### src/rtl/alu_arbiter.sv
// Two-requester arbiter in front of a shared combinational ALU.
// A grant latches the winner's operands onto the ALU ports. The result is
// captured one cycle later. When both requesters ask at once, a round-robin
// pointer decides the winner.
module alu_arbiter #(
  parameter int FIRST_PRIO = 0
) (
  input  logic       clk,
  input  logic       reset,
  input  logic       req0,
  input  logic       req1,
  input  logic [3:0] Ain0,
  input  logic [3:0] Bin0,
  input  logic [3:0] Ain1,
  input  logic [3:0] Bin1,
  input  logic [2:0] ALUop0,
  input  logic [2:0] ALUop1,
  output logic [3:0] Ain,
  output logic [3:0] Bin,
  output logic [2:0] ALUop,
  input  logic [3:0] ALUout,
  output logic       gnt0,
  output logic       gnt1,
  output logic       done0,
  output logic       done1,
  output logic [3:0] Result,
  output logic       busy,
  output logic [7:0] opCount
);

  typedef enum logic {IDLE, EXEC} state_t;

  state_t state;
  logic   prio;
  logic   owner;
  logic   pick;

  // Winner selection: a lone requester wins outright; on a tie the pointer decides
  always_comb begin
    pick = 1'b0;
    if (req1 && (!req0 || prio)) pick = 1'b1;
  end

  // Arbitration FSM with registered ALU ports, pulses, result and counter
  always_ff @(posedge clk or posedge reset) begin
    if (reset) begin
      state   <= IDLE;
      prio    <= (FIRST_PRIO != 0);
      owner   <= 1'b0;
      Ain     <= 4'h0;
      Bin     <= 4'h0;
      ALUop   <= 3'b000;
      gnt0    <= 1'b0;
      gnt1    <= 1'b0;
      done0   <= 1'b0;
      done1   <= 1'b0;
      Result  <= 4'h0;
      busy    <= 1'b0;
      opCount <= 8'h00;
    end else begin
      gnt0  <= 1'b0;
      gnt1  <= 1'b0;
      done0 <= 1'b0;
      done1 <= 1'b0;
      case (state)
        IDLE: begin
          if (req0 || req1) begin
            owner <= pick;
            busy  <= 1'b1;
            state <= EXEC;
            if (pick) begin
              Ain   <= Ain1;
              Bin   <= Bin1;
              ALUop <= ALUop1;
              gnt1  <= 1'b1;
            end else begin
              Ain   <= Ain0;
              Bin   <= Bin0;
              ALUop <= ALUop0;
              gnt0  <= 1'b1;
            end
          end
        end
        EXEC: begin
          Result  <= ALUout;
          opCount <= opCount + 8'd1;
          prio    <= ~owner;
          busy    <= 1'b0;
          state   <= IDLE;
          if (owner) done1 <= 1'b1;
          else       done0 <= 1'b1;
        end
        default: state <= IDLE;
      endcase
    end
  end

endmodule
### config.mk
export PLATFORM = ihp-sg13g2
export DESIGN_NAME = alu_arbiter
export DESIGN_NICKNAME = d
export VERILOG_FILES = /design/src/rtl/alu_arbiter.sv
export SDC_FILE = /design/constraint.sdc
export NUM_CORES = 1
export LEC_CHECK = 0
export BUFFER_PORTS_ARGS = -buffer_cell sg13g2_buf_4
export CAP_MARGIN = 40
export CORE_MARGIN = 20
export CORE_UTILIZATION = 40
export CTS_CLUSTER_DIAMETER = 100
export DETAILED_ROUTE_END_ITERATION = 10
export PLACE_DENSITY_LB_ADDON = 0.25
export SYNTH_ARGS = -nofsm -noshare
export SYNTH_HDL_FRONTEND = slang
export SYNTH_SLANG_ARGS = --single-unit
### constraint.sdc
create_clock -name clk -period 1.25 [get_ports clk]
set_clock_uncertainty 0.1 [all_clocks]
set_input_delay 0.25 -clock clk [delete_from_list [all_inputs] [get_ports clk]]
set_output_delay 0.25 -clock clk [all_outputs]
set_load 0.005 [all_outputs]
==> run metrics, run 1 <==
status completed; GPL Wtd Cong 0.564; Synth area leader dfrbpq_1; Clock Pin Slew Worst Setup and Hold Paths 40 ps; ANT cells 0; Reg-to-Reg End opCount[7]$_DFFE_PP0P_; final instance area approximately 3300 um^2; Leak 161 nW; Yosys top cell area share 64.8%; Int Power around 2.3 mW; post-route insts no fill 186; layout overhead on the synthesized area 42.2%; total gr overflow 0; pre-CTS WS 178 ps; Worst EP arrival around 1000 ps; Avg WL per Cell between 20 and 30 um; Avg Inst Size Synth between 20 and 25 um^2; final slew viol count 0; Reg2Reg Depth 4; CP Capture Type flip-flop; final hold vios 0; Synth warnings 1; post-layout min period ~1000 ps; FF/Latch Area between 1500 and 2000 um^2; most frequent cells in the layout buf_4, dfrbpq_1, nand2_1; Via Count around 1000; root buf cell buf_4; gr usage total 5.47%; CP cell instances and4_2 -> and4_1 -> nand2_2 -> xnor2_1; instance count on the critical path 4; Post-DP HPWL between 4000 and 5000 um; CP max-delay cell dfrbpq_1; crit path buf inv count 0; setup tns final 0 ps; Netlist Area Pre-Place ~2300 um^2; max capacitance violation total 0; max-fanout violation count 0; DR DRC count 0; first-pass GRT wire length between 7000 and 8000 um; cell count after synthesis approximately 110; final setup fails 0; number of global-route vias before repair ~1100; die outline area 13600 um^2; largest net degree at the start of global routing 9; Clk pwr share around 17%; maximum clock path buffer count 2; fillers about 290; Worst setup SP type flip-flop; CORE AREA ~5500 um^2; I/O Buffers 57; Reg2Reg Setup Slack 210 ps; Core Util, Final around 60%; Post-Syn Nets between 100 and 150; worst skew pair latency between 200 and 250 ps; I/O Pins 58; crit path max fanout 5; Seq/Total Area, Yosys between 60% and 70%; synth unique cells 21; PnR Total Power 2.80 mW; Post-DRT Antenna Nets 0; Setup CP Type reg -> reg; vias per inst between 5 and 6; NumNets Final roughly 220; Sw Share between 10% and 20%; most common cell after layout, fill and taps aside buf_4; placed insts approximately 180; crit-path max cell delay 240 ps; worst slew pin tran 214 ps; buffer count from post-CTS setup fixing 0; Critical Path Sink opCount[7]$_DFFE_PP0P_; Comb power frac 19.9%; Pwr Density 841 nW/um^2; share of total power in sequential cells 63.2%; CTS tree done; share of cells above drive strength 1 between 30% and 40%; Critical Path RT approximately 1200 ps; initial antenna violation count 0; CP top delay family simple AND/OR/NAND/NOR gates; Chip Width about 120 um; RSZ-0062 raised after global routing no; tap cells 0; PostCTS Resize Cnt 0; CTS sink cnt 31; Hold Path Depth 3; CP Launch Point opCount[0]$_DFFE_PP0P_; Core Rows 19; drt total wl 4900 um; HP Class in -> reg; Inserted Clock Buffers 9; Worst VDD drop around 0.0041 V; placed instance area between 3000 and 4000 um^2; # H-tree levels 3; Initial Utilization 42.7%; multi-input logic area between 600 and 700 um^2; Final WS setup ~210 ps; Detailed Routing Iterations Pass 1 4; 1st-iter DRT viols 53; hold_buf cts 0; #FFs+latches synth 31; Area contributors post-synth dfrbpq_1, a22oi_1, nand2_1, a21oi_1, mux2_1; net switching power between 500 and 600 uW; period utilisation layout 83.4%; height of the die between 100 and 150 um; Rel. slew slack 91.5%; WHS 105 ps; fmax ~960 MHz; worst r2r src opCount[0]$_DFFE_PP0P_
==> Yosys cell counts <==
master	number
buf_16	1
nor2_1	2
buf_2	3
dfrbpq_1	31
and4_1	1
and2_1	2
and4_2	1
a22oi_1	11
nand2_2	1
inv_1	12
xor2_1	3
a21oi_1	9
nand2b_1	1
o21ai_1	1
a21o_1	3
nand3_1	4
nand2_1	14
and3_1	1
xnor2_1	5
mux2_1	4
buf_1	2
==> registers in the layout, indices dropped and copies added, names as in the netlist <==
signal	count
done1	1
Bin	4
gnt0	1
opCount	8
ALUop	3
state	1
busy	1
Result	4
gnt1	1
Ain	4
prio	1
done0	1
owner	1
==> power by group through the flow <==
stage / sequential, mW / clock (mW) / combinational, mW
after global routing: 1.80 / 0.529 / 0.613
final: 1.77 / 0.473 / 0.558
after global placement: 1.78 / 0 / 0.559
after floorplan: 1.76 / 0 / 0.208
after detailed placement: 1.78 / 0 / 0.567
after CTS: 1.77 / 0.497 / 0.569
==> cell families after synthesis <==
family                 share of synthesized area (%)
flip-flops                                      64.8
AND/OR/NAND/NOR                                 9.99
AO/OA/AOI/OAI                                   10.6
buffers and inverters                           6.51
XOR/XNOR                                        4.96
multiplexers                                    3.10
==> worst min-delay path: stages <==
cell and delay (ps):
buf_4 60, nand3_1 30, nand2_1 40
==> area by class of cell <==
cell class / instances / share of cell area [%]
multi-input combinational: 63 / 20.2
sequential: 31 / 45.6
timing repair buffer: 70 / 28.2
inverter: 12 / 1.96
clock inverter: 1 / 0.163
clock buffer: 9 / 3.92
==> routing by layer <==
metal | routed length (um) | up-vias | share of wire [%] | GRT usage [%]
Metal1 | - | 548 | - | -
Metal2 | 2510 | 461 | 51 | 12.9
Metal3 | 2380 | 5 | 49 | 9.42
Metal4 | 12 | 0 | 0.24 | 0
Metal5 | 0 | - | 0 | 0
==> worst min path at each step <==
stage / start / endpoint / slack, ps
2_1_floorplan: owner$_DFFE_PP0P_ / done0$_DFF_PP0_ / 150
3_3_place_gp: owner$_DFFE_PP0P_ / done0$_DFF_PP0_ / 170
3_5_place_dp: owner$_DFFE_PP0P_ / done0$_DFF_PP0_ / 170
4_1_cts: Ain0[1] / Ain[1]$_DFFE_PP0P_ / 90
5_1_grt: Ain0[1] / Ain[1]$_DFFE_PP0P_ / 90
6_report: Ain0[1] / Ain[1]$_DFFE_PP0P_ / 110
No activity file was read; power rests on OpenSTA's default activity.
==> run 2: changes to the inputs <==
ABC_AREA = 1   (was not set)
clock period = 1.1 ns   (was 1.25 ns; I/O delays follow)
==> run metrics, run 2 <==
status completed; Reg2Reg Depth 6 (+2); tap cells 0 (unchanged); CP top delay family flip-flops; Netlist Area Pre-Place 2390 um^2 (+1.9%); gr usage total 5.61% (+0.15 points); Avg WL per Cell 26.1 um (-0.87%); worst slew pin tran 216 ps (+1.98 ps); Synth area leader dfrbpq_1; PnR Total Power 3.22 mW (+15%); Core Util, Final 61.2% (+0.38 points); GPL Wtd Cong 0.534 (-5.3%); Critical Path RT 1090 ps (-150 ps); Avg Inst Size Synth 19.3 um^2 (-7.9%); layout overhead on the synthesized area 41.3%; Detailed Routing Iterations Pass 1 4 (unchanged); maximum clock path buffer count 2 (unchanged); #FFs+latches synth 31 (unchanged); Chip Width 117 um (+0.63%); Worst setup SP type flip-flop; Reg-to-Reg End Ain[1]$_DFFE_PP0P_; setup tns final 0 ps (unchanged); Pwr Density 955 nW/um^2 (+14%); largest net degree at the start of global routing 9 (unchanged); most frequent cells in the layout buf_4, dfrbpq_1, nand2_1; Core Rows 19 (unchanged); drt total wl 5220 um (+6.6%); final setup fails 0 (unchanged); CTS tree done; Via Count 1069 (+5.4%); Seq/Total Area, Yosys 63.6% (-1.2 points); Final WS setup 92.4 ps (-115 ps); fmax 992 MHz (+3.4%); CP Capture Type flip-flop; post-layout min period 1010 ps (-34.6 ps); height of the die 117 um (+0.63%); I/O Buffers 57 (unchanged); Main synth FF type dfrbpq_1; Rel. slew slack 91.4% (about the same); hold endpoint ALUop[0]$_DFFE_PP0P_; Reg2Reg Setup Slack 90 ps (-120 ps); worst skew pair latency 220 ps (about the same); Clock Pin Slew Worst Setup and Hold Paths 40 ps (about the same); placed insts 190 (+8.0%); number of global-route vias before repair 1186 (+4.0%); final slew viol count 0 (unchanged); HP Class in -> reg; max reg flops 8 (unchanged); cell count after synthesis 124 (+11%); worst r2r src state$_DFF_PP0_; period utilisation layout 91.6% (+8.2 points); Area contributors post-synth dfrbpq_1, a21oi_1, nand2_1, nor2_1, mux2_1; share of cells above drive strength 1 36.5% (-1.1 points); crit path buf inv count 2 (+2); I/O Pins 58 (unchanged); final hold vios 0 (unchanged); Post-DRT Antenna Nets 0 (unchanged); Largest Register opCount; Inserted Clock Buffers 9 (unchanged); # H-tree levels 3 (unchanged); Worst VDD drop 0.0150 V (+270%); Hold Path Depth 3 (unchanged); max capacitance violation total 0 (unchanged); Worst EP arrival 1000 ps (-40 ps); most common cell after layout, fill and taps aside buf_4; Synth warnings 1 (unchanged); root buf cell buf_4; Yosys top cell area share 63.6% (-1.2 points); total gr overflow 0 (unchanged); Leak 159 nW (-1.2%); fillers 289 (+1.4%); hold path startpoint ALUop1[0]; CP Launch Point state$_DFF_PP0_; Synth top cells by count dfrbpq_1, nand2_1, a21oi_1, nor2_1, inv_1; Post-Syn Nets 154 (+8.5%); die outline area 13700 um^2 (+1.3%); post-route insts no fill 200 (+7.5%); CTS sink cnt 31 (unchanged); PostCTS Resize Cnt 0 (unchanged); CP max-delay cell dfrbpq_1; max-fanout violation count 0 (unchanged); first-pass GRT wire length 8200 um (+3.4%); 1st-iter DRT viols 42 (-21%); crit path max fanout 7 (+2); CORE AREA 5520 um^2 (+0.63%); Setup CP Type reg -> reg; synth unique cells 20 (-4.8%); NumNets Final 231 (+6.5%); DR DRC count 0 (unchanged); vias per inst 5.35 (-2.0%); crit-path max cell delay 270 ps (+30 ps); RSZ-0062 raised after global routing no; ANT cells 0 (unchanged); CP cell instances inv_4 -> o21ai_1 -> buf_1 -> nor2_1 -> nand2_1 -> nand3_1; buffer count from post-CTS setup fixing 0 (unchanged); pre-CTS WS 50.1 ps (-127 ps); Post-DP HPWL 4340 um (+7.2%); most common cell in the netlist dfrbpq_1; initial antenna violation count 0 (unchanged); hold_buf cts 0 (unchanged); Initial Utilization 43.3% (+0.56 points)
==> run 2: stage by stage <==
stage          instance area, um^2  hold slack, ps
6_report                      3370            80.7
5_1_grt                       3370            64.0
4_1_cts                       3370            75.3
3_5_place_dp                  3240             161
3_3_place_gp                  3240             164
2_1_floorplan                 2390             142
==> run 2: logic make-up after synthesis <==
logic type,Yosys count,synth area share [%]
AO/OA/AOI/OAI,24,9.65
XOR/XNOR,5,3.04
buffers and inverters,15,6.08
flip-flops,31,63.6
multiplexers,4,3.04
AND/OR/NAND/NOR,45,14.6
==> run 2: layer usage <==
layer / GRT usage (%) / part of all wire (%) / up-vias / wire length, um
Metal2: 14.4 / 55 / 486 / 2890
Metal5: 0 / 0 / - / 0
Metal3: 8.77 / 44 / 8 / 2300
Metal1: - / - / 575 / -
Metal4: 0 / 0.61 / 0 / 32
==> run 2: worst register-to-register path, stage delays in order, from the launching register on <==
cell and delay [ps]:
dfrbpq_1 270, inv_4 50, o21ai_1 70, buf_1 180, nor2_1 90, nand2_1 50, nand3_1 80
==> run 2: layout make-up <==
cell class | count | area, um^2 | area share, %
repair buffers | 70 | 927 | 27.5
clock inverters | 1 | 5.44 | 0.161
clock buffers | 9 | 131 | 3.87
inverters | 11 | 67.1 | 1.99
multi-input cells | 78 | 724 | 21.5
flip-flops and latches | 31 | 1520 | 45.0
==> run 2: how the worst max path moves through the flow <==
stage | endpoint | slack [ps] | depth (start not counted)
6_report | Ain[1]$_DFFE_PP0P_ | 90 | 6
5_1_grt | Ain[1]$_DFFE_PP0P_ | 20 | 6
3_5_place_dp | Ain[1]$_DFFE_PP0P_ | 50 | 6
2_1_floorplan | ALUop[0]$_DFFE_PP0P_ | 40 | 1
3_3_place_gp | Ain[1]$_DFFE_PP0P_ | 120 | 6
4_1_cts | Ain[1]$_DFFE_PP0P_ | 90 | 6
==> run 2: power by group <==
part           switching (mW)  total, mW  internal [mW]
Sequential              0.130       2.00           1.87
Clock                   0.258      0.559          0.301
Combinational           0.251      0.661          0.410
